File: config.mk
export PLATFORM = ihp-sg13g2
export DESIGN_NAME = mem_bus_initiator_flat
export DESIGN_NICKNAME = d
export VERILOG_FILES = /design/src/rtl/mem_bus_initiator_if.sv /design/src/rtl/mem_bus_initiator.sv /design/src/flat_wrapper.sv
export SDC_FILE = /design/constraint.sdc
export NUM_CORES = 1
export LEC_CHECK = 0
export ABC_AREA = 0
export BUFFER_PORTS_ARGS = -buffer_cell sg13g2_buf_4
export CAP_MARGIN = 20
export CORE_ASPECT_RATIO = 1.4
export CORE_MARGIN = 22
export CORE_UTILIZATION = 54
export CTS_CLUSTER_SIZE = 8
export DETAILED_ROUTE_END_ITERATION = 10
export PLACE_DENSITY = 0.85
export SLEW_MARGIN = 20
export SYNTH_ARGS = -nofsm -noshare
export SYNTH_HDL_FRONTEND = slang
export SYNTH_SLANG_ARGS = --single-unit
export TNS_END_PERCENT = 50
File: constraint.sdc
create_clock -name clk -period 2.76 [get_ports clk]
set_input_delay 0.138 -clock clk [delete_from_list [all_inputs] [get_ports clk]]
set_output_delay 0.138 -clock clk [all_outputs]
set_load 0.05 [all_outputs]
File: src/rtl/mem_bus_initiator_if.sv
// Core-request / MMU-port bundle for mem_bus_initiator.
// master: the initiator block itself; slave: the core/MMU side (testbench or wrapper).
interface mem_bus_initiator_if;

  // Core request channel
  logic        req_valid;
  logic        req_ready;
  logic        req_wr;
  logic [15:0] req_addr;
  logic [31:0] req_wdata;

  // Core response channel
  logic        rsp_valid;
  logic [31:0] rsp_rdata;
  logic        rsp_err;

  // MMU port
  logic [15:0] addressCPU;
  logic [31:0] dataCPU;
  logic        wrenCPU;
  logic [31:0] qCPU;
  logic        stallCPU;

  // Status
  logic        busy;

  modport master (
    input  req_valid, req_wr, req_addr, req_wdata, qCPU, stallCPU,
    output req_ready, rsp_valid, rsp_rdata, rsp_err, addressCPU, dataCPU, wrenCPU, busy
  );

  modport slave (
    output req_valid, req_wr, req_addr, req_wdata, qCPU, stallCPU,
    input  req_ready, rsp_valid, rsp_rdata, rsp_err, addressCPU, dataCPU, wrenCPU, busy
  );

endinterface

File: src/rtl/mem_bus_initiator.sv
// Bus initiator between the core execute stage and the MMU.
// Takes one load/store per valid/ready handshake, drives it onto the MMU port, honours
// stallCPU (with a timeout abort), absorbs the RAM read latency and returns one response.
// Every output is a flop.
module mem_bus_initiator #(
  parameter int unsigned RD_LAT    = 1,   // legal 1..3
  parameter int unsigned STALL_MAX = 255  // legal 1..65535
) (
  input logic                 clk,
  input logic                 nRst,
  mem_bus_initiator_if.master bus
);

  typedef enum logic [1:0] {
    StIdle,
    StIssue,
    StWaitRd
  } state_e;

  // Stall count value at which one more stalled edge reaches STALL_MAX.
  localparam logic [15:0] StallLast = 16'(STALL_MAX - 1);
  localparam logic [1:0]  RdLatInit = 2'(RD_LAT);

  state_e      state_q, state_d;
  logic [15:0] stall_cnt_q, stall_cnt_d;
  logic [1:0]  lat_cnt_q, lat_cnt_d;
  logic [15:0] addr_q, addr_d;
  logic [31:0] data_q, data_d;
  logic        wren_q, wren_d;
  logic [31:0] rdata_q, rdata_d;
  logic        rsp_valid_q, rsp_valid_d;
  logic        rsp_err_q, rsp_err_d;
  logic        req_ready_q, req_ready_d;
  logic        busy_q, busy_d;

  // Next-state and registered-output decode.
  always_comb begin
    state_d     = state_q;
    stall_cnt_d = stall_cnt_q;
    lat_cnt_d   = lat_cnt_q;
    addr_d      = addr_q;
    data_d      = data_q;
    wren_d      = wren_q;
    rdata_d     = rdata_q;
    rsp_valid_d = 1'b0;
    rsp_err_d   = 1'b0;

    unique case (state_q)
      StIdle: begin
        if (bus.req_valid) begin
          addr_d      = bus.req_addr;
          data_d      = bus.req_wdata;
          wren_d      = bus.req_wr;
          stall_cnt_d = '0;
          state_d     = StIssue;
        end
      end

      StIssue: begin
        if (bus.stallCPU) begin
          if (stall_cnt_q == StallLast) begin
            // Hung peripheral: drop the request and report an error response.
            wren_d      = 1'b0;
            rsp_valid_d = 1'b1;
            rsp_err_d   = 1'b1;
            state_d     = StIdle;
          end else begin
            stall_cnt_d = stall_cnt_q + 16'd1;
          end
        end else if (wren_q) begin
          // wren_q doubles as the store flag while in ISSUE.
          wren_d      = 1'b0;
          rsp_valid_d = 1'b1;
          state_d     = StIdle;
        end else begin
          lat_cnt_d = RdLatInit;
          state_d   = StWaitRd;
        end
      end

      StWaitRd: begin
        // The MMU has already taken the address, so stallCPU no longer matters here.
        if (lat_cnt_q == 2'd1) begin
          rdata_d     = bus.qCPU;
          rsp_valid_d = 1'b1;
          state_d     = StIdle;
        end else begin
          lat_cnt_d = lat_cnt_q - 2'd1;
        end
      end

      default: begin
        wren_d  = 1'b0;
        state_d = StIdle;
      end
    endcase

    // Ready during the response cycle so a new request can be taken back-to-back.
    req_ready_d = (state_d == StIdle);
    busy_d      = (state_d != StIdle);
  end

  // State and output registers; reset aborts any request in flight without a response.
  always_ff @(posedge clk or negedge nRst) begin
    if (!nRst) begin
      state_q     <= StIdle;
      stall_cnt_q <= '0;
      lat_cnt_q   <= '0;
      addr_q      <= '0;
      data_q      <= '0;
      wren_q      <= 1'b0;
      rdata_q     <= '0;
      rsp_valid_q <= 1'b0;
      rsp_err_q   <= 1'b0;
      req_ready_q <= 1'b1;
      busy_q      <= 1'b0;
    end else begin
      state_q     <= state_d;
      stall_cnt_q <= stall_cnt_d;
      lat_cnt_q   <= lat_cnt_d;
      addr_q      <= addr_d;
      data_q      <= data_d;
      wren_q      <= wren_d;
      rdata_q     <= rdata_d;
      rsp_valid_q <= rsp_valid_d;
      rsp_err_q   <= rsp_err_d;
      req_ready_q <= req_ready_d;
      busy_q      <= busy_d;
    end
  end

  // Drive the interface straight from the flops.
  assign bus.req_ready  = req_ready_q;
  assign bus.rsp_valid  = rsp_valid_q;
  assign bus.rsp_rdata  = rdata_q;
  assign bus.rsp_err    = rsp_err_q;
  assign bus.addressCPU = addr_q;
  assign bus.dataCPU    = data_q;
  assign bus.wrenCPU    = wren_q;
  assign bus.busy       = busy_q;

endmodule

File: src/flat_wrapper.sv
// flat-port wrapper written by rule: the top's interface ports become plain ports
module mem_bus_initiator_flat 
#(
  parameter int unsigned RD_LAT    = 1,                
  parameter int unsigned STALL_MAX = 255                   
)
  (clk, nRst, bus_req_valid, bus_req_wr, bus_req_addr, bus_req_wdata, bus_qCPU, bus_stallCPU, bus_req_ready, bus_rsp_valid, bus_rsp_rdata, bus_rsp_err, bus_addressCPU, bus_dataCPU, bus_wrenCPU, bus_busy);
  mem_bus_initiator_if bus_i ();
  input logic clk;
  input logic nRst;
  input wire logic [$bits(bus_i.req_valid)-1:0] bus_req_valid;
  input wire logic [$bits(bus_i.req_wr)-1:0] bus_req_wr;
  input wire logic [$bits(bus_i.req_addr)-1:0] bus_req_addr;
  input wire logic [$bits(bus_i.req_wdata)-1:0] bus_req_wdata;
  input wire logic [$bits(bus_i.qCPU)-1:0] bus_qCPU;
  input wire logic [$bits(bus_i.stallCPU)-1:0] bus_stallCPU;
  output wire logic [$bits(bus_i.req_ready)-1:0] bus_req_ready;
  output wire logic [$bits(bus_i.rsp_valid)-1:0] bus_rsp_valid;
  output wire logic [$bits(bus_i.rsp_rdata)-1:0] bus_rsp_rdata;
  output wire logic [$bits(bus_i.rsp_err)-1:0] bus_rsp_err;
  output wire logic [$bits(bus_i.addressCPU)-1:0] bus_addressCPU;
  output wire logic [$bits(bus_i.dataCPU)-1:0] bus_dataCPU;
  output wire logic [$bits(bus_i.wrenCPU)-1:0] bus_wrenCPU;
  output wire logic [$bits(bus_i.busy)-1:0] bus_busy;
  assign bus_i.req_valid = bus_req_valid;
  assign bus_i.req_wr = bus_req_wr;
  assign bus_i.req_addr = bus_req_addr;
  assign bus_i.req_wdata = bus_req_wdata;
  assign bus_i.qCPU = bus_qCPU;
  assign bus_i.stallCPU = bus_stallCPU;
  assign bus_req_ready = bus_i.req_ready;
  assign bus_rsp_valid = bus_i.rsp_valid;
  assign bus_rsp_rdata = bus_i.rsp_rdata;
  assign bus_rsp_err = bus_i.rsp_err;
  assign bus_addressCPU = bus_i.addressCPU;
  assign bus_dataCPU = bus_i.dataCPU;
  assign bus_wrenCPU = bus_i.wrenCPU;
  assign bus_busy = bus_i.busy;
  mem_bus_initiator #(.RD_LAT(RD_LAT), .STALL_MAX(STALL_MAX)) u_core (.clk(clk), .nRst(nRst), .bus(bus_i));
endmodule
# Yosys cells after proc, flatten, opt, wreduce, memory -nomap -nowiden
# Index checks and enable logic that the tools add are counted.
# totals
input_bits,85
ff_bits,105
elab_cells,60
# classes
n_eq_ne,11
addsub,2
reduce_logical,10
n_mux,25
bitwise_logic,1
# ops
op,n
two-way mux 16 bit,3
one-hot mux 16 bit (2 select lines),1
adder 16 x 1 -> 16 bit (second input constant),1
== test 16 x 8 -> 1 bit (second input constant),1
two-way mux 2 bit,8
inequality test 2 bit (second input constant),6
two-way mux 1 bit,9
AND reduction 4 bit,2
one-hot mux 2 bit (3 select lines),1
nonzero test 2 bit,3
== test 2 x 1 -> 1 bit (second input constant),2
logical NOT 2 bit,2
one-hot mux 2 bit (2 select lines),1
AND reduction 2 bit,2
inequality test 3 x 2 -> 1 bit (second input constant),1
one-hot mux 1 bit (3 select lines),1
AND reduction 3 bit,1
== test 2 bit (second input constant),1
one-hot mux 1 bit (2 select lines),1
subtractor 2 x 1 -> 2 bit (second input constant),1
NOT 1 bit,1

# Logic depth before layout (Yosys ltp)
# Gate-level depths: netlist of run 1.
# depth
word_depth,5
mapped_depth,6

# Worst setup path after synthesis of run 1
# OpenSTA, ideal clock, no wires.
# synth_path
path_type,reg-to-reg
startpoint,register u_core.stall_cnt_q[4]
endpoint,register u_core.stall_cnt_q[14]
path_stages_with_launch,6
synth_period_minus_slack_ps,1090
t_required_ps,2638
setup_slack_ps,1670
arrival_ps,968
path_cell_list,dfrbpq_1 -> nand4_1 -> or4_2 -> buf_8 -> or3_1 -> a21oi_1
# synth_between
elab_chain_cells,4
# synth_rtl
element,line,text
from (decl),mem_bus_initiator.sv:25,"logic [15:0] stall_cnt_q, stall_cnt_d;"
from (signal assigned),mem_bus_initiator.sv:119,stall_cnt_q <= stall_cnt_d;
adder 16 x 1 -> 16 bit,mem_bus_initiator.sv:68,stall_cnt_d = stall_cnt_q + 16'd1;
two-way mux 16 bit,mem_bus_initiator.sv:61,if (stall_cnt_q == StallLast) begin
two-way mux 16 bit,mem_bus_initiator.sv:60,if (bus.stallCPU) begin
one-hot mux 16 bit (2 select lines),mem_bus_initiator.sv:48,unique case (state_q)
# Parallel ways exist; a longest one is shown, timed or not. The select of a mux whose other input is x is not followed.
# A chain may end at the register's enable or synchronous reset.

# Final worst setup path of run 1
# layout_path
startpoint,register u_core.lat_cnt_q[0]
endpoint,"register u_core.rdata_q[12], in the netlist u_core.bus.rsp_rdata[12]"
# layout_between
elab_chain_cells,2
# layout_rtl
element,line,text
from (decl),mem_bus_initiator.sv:26,"logic [1:0] lat_cnt_q, lat_cnt_d;"
from (signal assigned),mem_bus_initiator.sv:120,lat_cnt_q <= lat_cnt_d;
== test 2 x 1 -> 1 bit,mem_bus_initiator.sv:83,if (lat_cnt_q == 2'd1) begin
AND reduction 2 bit (no line),n/a,
to (signal assigned),mem_bus_initiator.sv:124,rdata_q <= rdata_d;
to (decl),mem_bus_initiator.sv:30,"logic [31:0] rdata_q, rdata_d;"
# Every way passes these cells.

==> results of run 1 <==
==> cells by family after synthesis <==
| logic type | synth area share, % |
|---|---|
| and+or+nand+nor | 7.71 |
| AOI/OAI and AO/OA | 2.85 |
| buffers and inverters | 2.69 |
| muxes | 19.6 |
| DFF | 66.2 |
| xor gates and xnor gates | 0.934 |
==> final timing paths <==
path | from | end | slack (ns)
worst max-delay path | u_core.lat_cnt_q[0]$_DFFE_PN0P_ | u_core.bus.rsp_rdata[12]$_DFFE_PN0P_ | 1.29
worst min-delay path | bus_qCPU[1] | u_core.bus.rsp_rdata[1]$_DFFE_PN0P_ | 0.03
worst max register to register | u_core.lat_cnt_q[0]$_DFFE_PN0P_ | u_core.bus.rsp_rdata[12]$_DFFE_PN0P_ | 1.29
worst min register to register | u_core.stall_cnt_q[9]$_DFFE_PN0P_ | u_core.stall_cnt_q[9]$_DFFE_PN0P_ | 0.30
max in group asynchronous | nRst | u_core.bus.dataCPU[19]$_DFFE_PN0P_ | 1.90
min in group asynchronous | nRst | u_core.bus.dataCPU[11]$_DFFE_PN0P_ | 0.05
==> metrics by stage <==
stage | total power [W] | worst slack (ns) | instance area [um^2] | hold WS, ns | instances
after floorplan | 0.00480 | 1.67 | 7770 | 0.235 | 304
after global placement | 0.00578 | 1.39 | 10300 | 0.284 | 492
after detailed placement | 0.00585 | 1.30 | 10300 | 0.289 | 492
after CTS | 0.00717 | 1.31 | 11100 | 0.0139 | 516
after global routing | 0.00739 | 1.16 | 11400 | -0.00262 | 537
final | 0.00715 | 1.29 | 11400 | 0.0300 | 537
==> state kept, by name (all words and copies together) (netlist names) <==
| register | cells |
|---|---|
| u_core.bus.addressCPU | 16 |
| u_core.bus.busy | 1 |
| u_core.bus.dataCPU | 32 |
| u_core.bus.req_ready | 1 |
| u_core.bus.rsp_err | 1 |
| u_core.bus.rsp_rdata | 32 |
| u_core.bus.rsp_valid | 1 |
| u_core.bus.wrenCPU | 1 |
| u_core.lat_cnt_q | 2 |
| u_core.stall_cnt_q | 16 |
| u_core.state_q | 2 |
==> layout make-up <==
cell class                 count  area [um^2]  share of cell area, %
timing repair buffer         222         3030                   26.5
sequential                   105         5140                   45.0
clock inverter                 7         38.1                  0.333
clock buffer                  17          749                   6.55
multi-input combinational    175         2420                   21.1
inverter                      11         59.9                  0.524
==> worst max-delay path, cell delays in order, from the launching register on <==
cell      delay, ns
dfrbpq_1       0.22
nand3b_1       0.15
nor2_1         0.29
buf_1          0.24
buf_1          0.24
mux2_1         0.22
==> cells in the mapped netlist, drive strengths merged <==
master    n  area share, %
or2       1           0.12
a21o      1           0.16
o21ai    10            1.2
nand4     4           0.56
a221oi    1           0.19
nand2b    2           0.23
and2      6           0.70
xnor2     5           0.93
or4       2           0.40
or3       4           0.70
nand3     5           0.58
a21oi     9            1.1
nor3      3           0.35
nor2b     5           0.58
mux2     84             20
and4      1           0.19
nor2     13            1.2
inv      11           0.77
a22oi     2           0.28
nand2     9           0.84
and3      1           0.16
buf      13            1.9
dfrbpq  105             66
nand3b    4           0.65
nor4      3           0.42
==> what timing repair did <==
| action | CTS | global route |
|---|---|---|
| endpoints found under the setup margin | 0 | 0 |
| setup buffers | 0 | 0 |
| endpoints found under the hold margin | 0 | 21 |
| hold buffers | 0 | 21 |
| resized for setup | 0 | 0 |
==> power groups by stage <==
stage	combinational [W]	sequential, W	clock [W]
after global placement	0.00258	0.00320	0
after global routing	0.00275	0.00326	0.00138
after detailed placement	0.00263	0.00322	0
after floorplan	0.000667	0.00413	0
final	0.00263	0.00321	0.00131
after CTS	0.00264	0.00321	0.00132
==> routing by layer <==
layer / vias up / track usage (%) / wire length (um)
Metal5: - / 0 / 0
Metal4: 0 / 0 / 276
Metal3: 42 / 11.7 / 6750
Metal2: 1461 / 25.6 / 11100
Metal1: 1620 / - / -
==> run summary, run 1 <==
The flow ran to the end, but the final reports show violations. The checks that failed: fanout limit. From bottom edge to top edge, the die measures 186 um. Setup repair after global routing left no endpoint under its margin. The max-fanout violation count is 1.

The max-slew violation count is 0. The total congestion overflow after global routing is 0. The clock network is responsible for 18.3% of the overall power. The highest ir drop seen on vdd is 0.00556 V.

Data on the critical path arrives at its endpoint at 1.65 ns. The total number of H-tree levels is 4. The number of nets with antenna violations after detailed routing is 0.

The I/O pin total came out at 170. The total standard cell area after synthesis is 7770 um^2. The library cell used most frequently in the layout, excluding fill and tap cells, is buf_4. The worst hold path depth is 2. In this run, distinct cell masters in the synthesized netlist total 30. The initial standard-cell utilization of the core is 54.8%. The via count of the first global-routing pass is 3,142. The wire length of the first global-routing pass is 25,200 um.

No sink is reached through more buffers than the 2 on the longest clock path. The final-layout setup total negative slack came out at 0 ns. The max-cap check violation count came out at 0. The relative contribution of combinational cells to total power came out at 36.9%.

Net switching is 30.7% of the power. The number of violations reported at the end of detailed-routing iteration 0 came out at 139. Measured in cells, the most critical reg-to-reg path has a length of 5.

In the routed layout, each cell is associated on average with a via count of 5.82. The clock latency on the worst-skew pair came out at 0.31 ns. The first TritonRoute pass finished after 4 iterations.

The clock drives 105 sinks. The maximum number of pins on one net before global-route repair came out at 17. The final-report setup violation count is 0. The switching power total came out at 0.00219 W. Dividing the detail-routed wire length by the instance count gives 33.7 um. The fraction of final layout cells sized beyond drive strength 1 is 35.2%.

The number of antenna violations at the first check in global routing came out at 0. The number of DRC violations after detailed routing is 0. The post-synthesis cell count is 304. The synthesized net count is 389. The sequential share of the synthesized area came out at 66.2%.

The final standard cell utilization of the core is 80.7%. The tightest min-delay check is of the in2reg type. The root buffer selected by CTS is buf_8. In the global route stage, overall resource usage came out at 8.83%. The relative area change from synthesis to final layout came out at 47.2%. The clock transition time at the flip-flop clock pins of the worst setup and hold paths is 0.03 ns. The clock tree from TritonCTS is built. The detailed-placement wirelength estimate came out at 14,400 um. Tap insertion was completed with 0 tapcells. The die is 145 um wide. The required arrival time at the worst endpoint is 2.94 ns.

On the final layout, the worst clock skew is 0.0237 ns. The final routed wirelength across all metal layers came out at 18,100 um. The proportion of power drawn by flip-flops and latches came out at 44.9%. The region available for standard cell placement spans 14,200 um^2. The worst setup path is captured at a register. The worst setup path is launched from a register. The relative slew slack came out at 87.6%. The repair_antennas step left the layout with diodes totalling 0. The total vias in the final route is 3,123.

Based on the critical path, the design can be clocked at up to 678 MHz. In this run the worst path has a maximum fanout of 8. The start-to-end type of the worst setup path is reg2reg.

After layout, the worst path uses 53.4% of the clock period. In this run, synthesis produced a sequential element count of 105. The areal power density over the cells is 625 nW/um^2. Leaving out fill and tap cells, the most frequent cells in the layout are 169 x buf_4, 105 x dfrbpq_1, 84 x mux2_1, 32 x buf_1, 21 x dlygate4sd3_1. The number of clock buffers inserted by TritonCTS is 17. The count of yosys warnings during synthesis is 1. The number of failing hold endpoints at the final stage is 0. The cell internal power dissipation is 0.00496 W.

The count of fill cells added during filler insertion is 495. For the pin with the worst max-slew slack, the measured transition is 0.312 ns. The row count came out at 37.

The global placement routability congestion came out at 0.590. The mean instance size in the synthesized netlist came out at 25.6 um^2. The count of input and output buffers came out at 169.

The time the worst path needs with I/O delays and setup came out at 1.47 ns. The die outline area is 27,000 um^2. The number of nets at the end of the flow came out at 617. The analysis attributes to cell leakage a power of 291 nW.
Power figures use the tool's default switching activity.
==> inputs of run 2 (changes only) <==
ABC_AREA = 1   (was 0)
CORE_UTILIZATION = 45   (was 54)
PLACE_DENSITY = 0.75   (was 0.85)
clock period = 1.18 ns   (was 2.76 ns; I/O delays follow)
==> run 2 against run 1 <==
Effect of this change: the flow still finishes with violations (fanout limit); register-to-register slack worse by 1.3 ns; clock power up 130%; wire length up 8.9%; setup slack worse by 1.3 ns; fmax up 27%; combinational power rose to 2.6 times the previous value; sequential share of layout area down 5.2 points; count of clock-buffer cells in the layout unchanged; clock skew down 0.021 ns; flip-flop and latch count unchanged; critical endpoint is now u_core.stall_cnt_q[12]$_DFFE_PN0P_; die area up 15%; synthesized cell count up 7.2%.
==> run summary, run 2 <==
The cell internal power dissipation came out at 0.0119 W. The number of buffers and inverters on the critical path came out at 3. The average vias per placed instance is 5.38.

The class of the tightest hold or removal check is in2reg. The worst-case clock skew came out at 0.00297 ns. The max-slew violation count came out at 0. The leakage dissipation is 419 nW. The critical path goes through nand2_2 -> nor2_2 -> inv_2 -> nor2_2 -> nand2_2 -> nand2_2 -> nand2_2 -> inv_4 -> nor2_1 -> buf_1 -> nor3_2. The number of nets with antenna violations after detailed routing came out at 0. The worst hold slack is 0.0950 ns. After synthesis, flip-flops and latches occupy 65.7% of the total area. In the post-synthesis netlist, the biggest area contributors are dfrbpq_1 66%, mux2_1 19%, nor2_1 1.9%, inv_1 1.6%, nand2_1 1.6%. The row count is 41. By count the netlist is led by 105 x dfrbpq_1, 80 x mux2_1, 23 x inv_1. The worst-margin pin slew came out at 0.239 ns. The count of yosys warnings during synthesis came out at 1. STA classifies the critical path endpoint as a register. On the worst path, the slowest cell contributes a delay of 0.20 ns. Synthesis produced a netlist whose cell count is 326. The wire length of the first global-routing pass came out at 28,600 um. The number of nets at the end of the flow is 729.

The floorplan die width is 155 um. In this run the power spent charging and discharging nets is 0.00540 W. The areal power density over the cells is 1340 nW/um^2. The number of well taps is 0. The mean instance size in the synthesized netlist came out at 24.0 um^2.

From bottom edge to top edge, the die measures 200 um. The time the worst path needs with I/O delays and setup is 1.16 ns. The number of DRC violations after detailed routing is 0.

In this run the clock root is driven by a buf_8. The number of antenna violations at the first check in global routing came out at 0. The global-route usage over all layers is 8.59%.

The highest net fanout along the worst path came out at 8. In this run switching power makes up 31.1% of total power. The most numerous cell type found on the critical path is nand2_2. The average routed wire per standard cell came out at 30.4 um. The total standard cell area after synthesis came out at 7830 um^2. The critical path launch point type is a register. In this run, the combinational gates consume 38.8% of the power. The top achievable clock speed came out at 864 MHz.

Across all layers, the routed design uses 3,492 vias. The detailed-routed wire length on Metal3 came out at 6870 um. The worst pin sits at a relative slew slack of 90.5%. The max-fanout violation count is 1. The arrival time at the worst endpoint came out at 1.32 ns. The die outline area came out at 31,100 um^2. The relative area change from synthesis to final layout came out at 65.7%. For this run, the leading register cell type out of synthesis is dfrbpq_1. The H-tree was split into 4 levels. Counting the fill cells in the layout gives 644. The critical path is of the reg2reg type. The clock tree from TritonCTS is built. The run finished, with violations left. The required arrival time at the worst endpoint came out at 1.34 ns. The proportion of power drawn by flip-flops and latches is 43.6%. The sum of routed wire segments on Metal2 came out at 12,700 um. The maximum buffer depth of the clock tree is 2. In this design, the largest share of critical-path delay is due to simple AND/OR/NAND/NOR gates. The maximum number of pins on one net before global-route repair came out at 17.

The first-pass iteration count of the detailed router came out at 4. In this run, the number of DRC markers left after iteration 0 of detailed routing was 163. After synthesis the netlist holds a flip-flop and latch count of 105. The fraction of the cycle the final worst path needs came out at 98.0%. The detailed-placement wirelength estimate came out at 14,300 um. The final reports fail on fanout limit. Summed over all instances, the cell type with the most area after synthesis is dfrbpq_1.

The global placement routability congestion came out at 0.562. The total power came out at 0.0173 W. In the layout the commonest cells are 173 x buf_4, 100 x dfrbpq_1, 83 x dlygate4sd3_1, 80 x mux2_1, 42 x buf_1.

The fraction of final layout cells sized beyond drive strength 1 came out at 36.7%. Once the floorplan was initialized, standard cells occupied 45.3% of the core. The synthesized net count is 411. After detailed routing, the Metal4 layer carries 159 um of wire. Leaving out fill and tap cells, the most frequent cell in the layout is buf_4. The final routed wirelength across all metal layers is 19,700 um.

VDD sags by at most 0.0127 V. The number of inserted diodes came out at 0. The sink count of the clock tree is 105.

The via count of the first global-routing pass was 3,703. After clock tree synthesis, the clock-pin slew on the worst setup and hold paths is 0.03 ns. Setup repair after global routing could not meet its margin everywhere. On the critical path, the stage with the largest delay is an instance of dfrbpq_2. The count of input and output buffers is 169. The number of clock buffers inserted by TritonCTS came out at 17. The max-cap check violation count came out at 0. The clock network burns 17.7% of the power.

The number of failing hold endpoints at the final stage came out at 0. In this run, distinct cell masters in the synthesized netlist total 23. The total congestion overflow after global routing came out at 0. Among all cell types in the netlist, the one instantiated most often is dfrbpq_1. The final-report setup violation count came out at 0.

The clock latency on the worst-skew pair came out at 0.29 ns. Pin placement for this block handled 170 I/O pins. The share of the synthesized area in the top cell type is 65.7%. The region available for standard cell placement spans 17,300 um^2.
[run 2: cell count changes in the layout (fill, tap and decap cells not counted), moves of 6 or more]
cell           before  now
and2_1              6    0
buf_1              32   42
buf_8               1    9
dlygate4sd3_1      21   83
inv_1              18   29
nand2_1             9   15
nand2_2             0    9
nor2_1             13   19
nor3_2              0   10
[run 2: worst min-delay path, delay by kind of cell]
kind | cells | cell delay, ns
AO/OA/AOI/OAI | 2 | 0.12
buffers and inverters | 2 | 0.12
AND/OR/NAND/NOR | 1 | 0.05
[run 2: worst paths after layout]
path / from / to / slack [ns] / depth (start not counted)
max: u_core.stall_cnt_q[2]$_DFFE_PN0P_ / u_core.stall_cnt_q[12]$_DFFE_PN0P_ / 0.02 / 11
min: bus_req_valid / u_core.bus.wrenCPU$_DFFE_PN0P_ / 0.1 / 5
max reg2reg: u_core.stall_cnt_q[2]$_DFFE_PN0P_ / u_core.stall_cnt_q[12]$_DFFE_PN0P_ / 0.02 / 11
min reg2reg: u_core.bus.dataCPU[27]$_DFFE_PN0P_ / u_core.bus.dataCPU[27]$_DFFE_PN0P_ / 0.32 / 1
max in group asynchronous: nRst / u_core.bus.dataCPU[29]$_DFFE_PN0P_ / 0.29 / 4
min in group asynchronous: nRst / u_core.bus.dataCPU[13]$_DFFE_PN0P_ / 0.37 / 2
[run 2: logic make-up (layout without fill, tap and decap cells)]
group	count (synthesis)	count (layout)	synth area share, %
multiplexers	80	80	18.5
AND/OR/NAND/NOR	85	85	10.3
flip-flops	105	105	65.7
AO/OA/AOI/OAI	17	17	2.02
buffers and inverters	39	362	3.41
[run 2: per-layer routing]
metal   up-vias  GRT usage (%)  share of wire [%]
Metal3       35           10.6                 35
Metal4        0              0               0.81
Metal1     1841              -                  -
Metal5        -              0                  0
Metal2     1616           25.8                 64
[run 2: repair_timing]
item / CTS / global route
pin swaps: 0 / 9
hold buffers: 83 / 0
resized for setup: 1 / 16
gates cloned: 0 / 0
setup buffers: 0 / 15
endpoints found under the hold margin: 85 / 0
setup endpoints to repair: 21 / 12
[run 2: area by class of cell]
class	instances	area, um^2	share of cell area [%]
sequential	105	5150	39.7
inverter	28	171	1.32
multi-input combinational	182	2460	19.0
clock inverter	7	38.1	0.294
timing repair buffer	310	4400	33.9
clock buffer	17	749	5.78
[run 2: stage by stage]
step                setup slack [ns]  utilization, %  cells  cell area, um^2  setup TNS [ns]
CTS                           0.0162            74.0    634            12800               0
global placement              0.0138            61.6    527            10600               0
finish                        0.0231            75.1    649            13000               0
global route                 -0.0500            75.1    649            13000          -0.246
floorplan                      0.169               -    326             7830               0
detailed placement          -0.00781            61.6    527            10600         -0.0296
[run 2: power by group through the flow]
stage / Sequential, W / Clock (W) / Combinational, W
final: 0.00755 / 0.00307 / 0.00672
after global routing: 0.00767 / 0.00323 / 0.00701
after CTS: 0.00752 / 0.00310 / 0.00660
after detailed placement: 0.00755 / 0 / 0.00638
after global placement: 0.00751 / 0 / 0.00633
after floorplan: 0.00970 / 0 / 0.00155
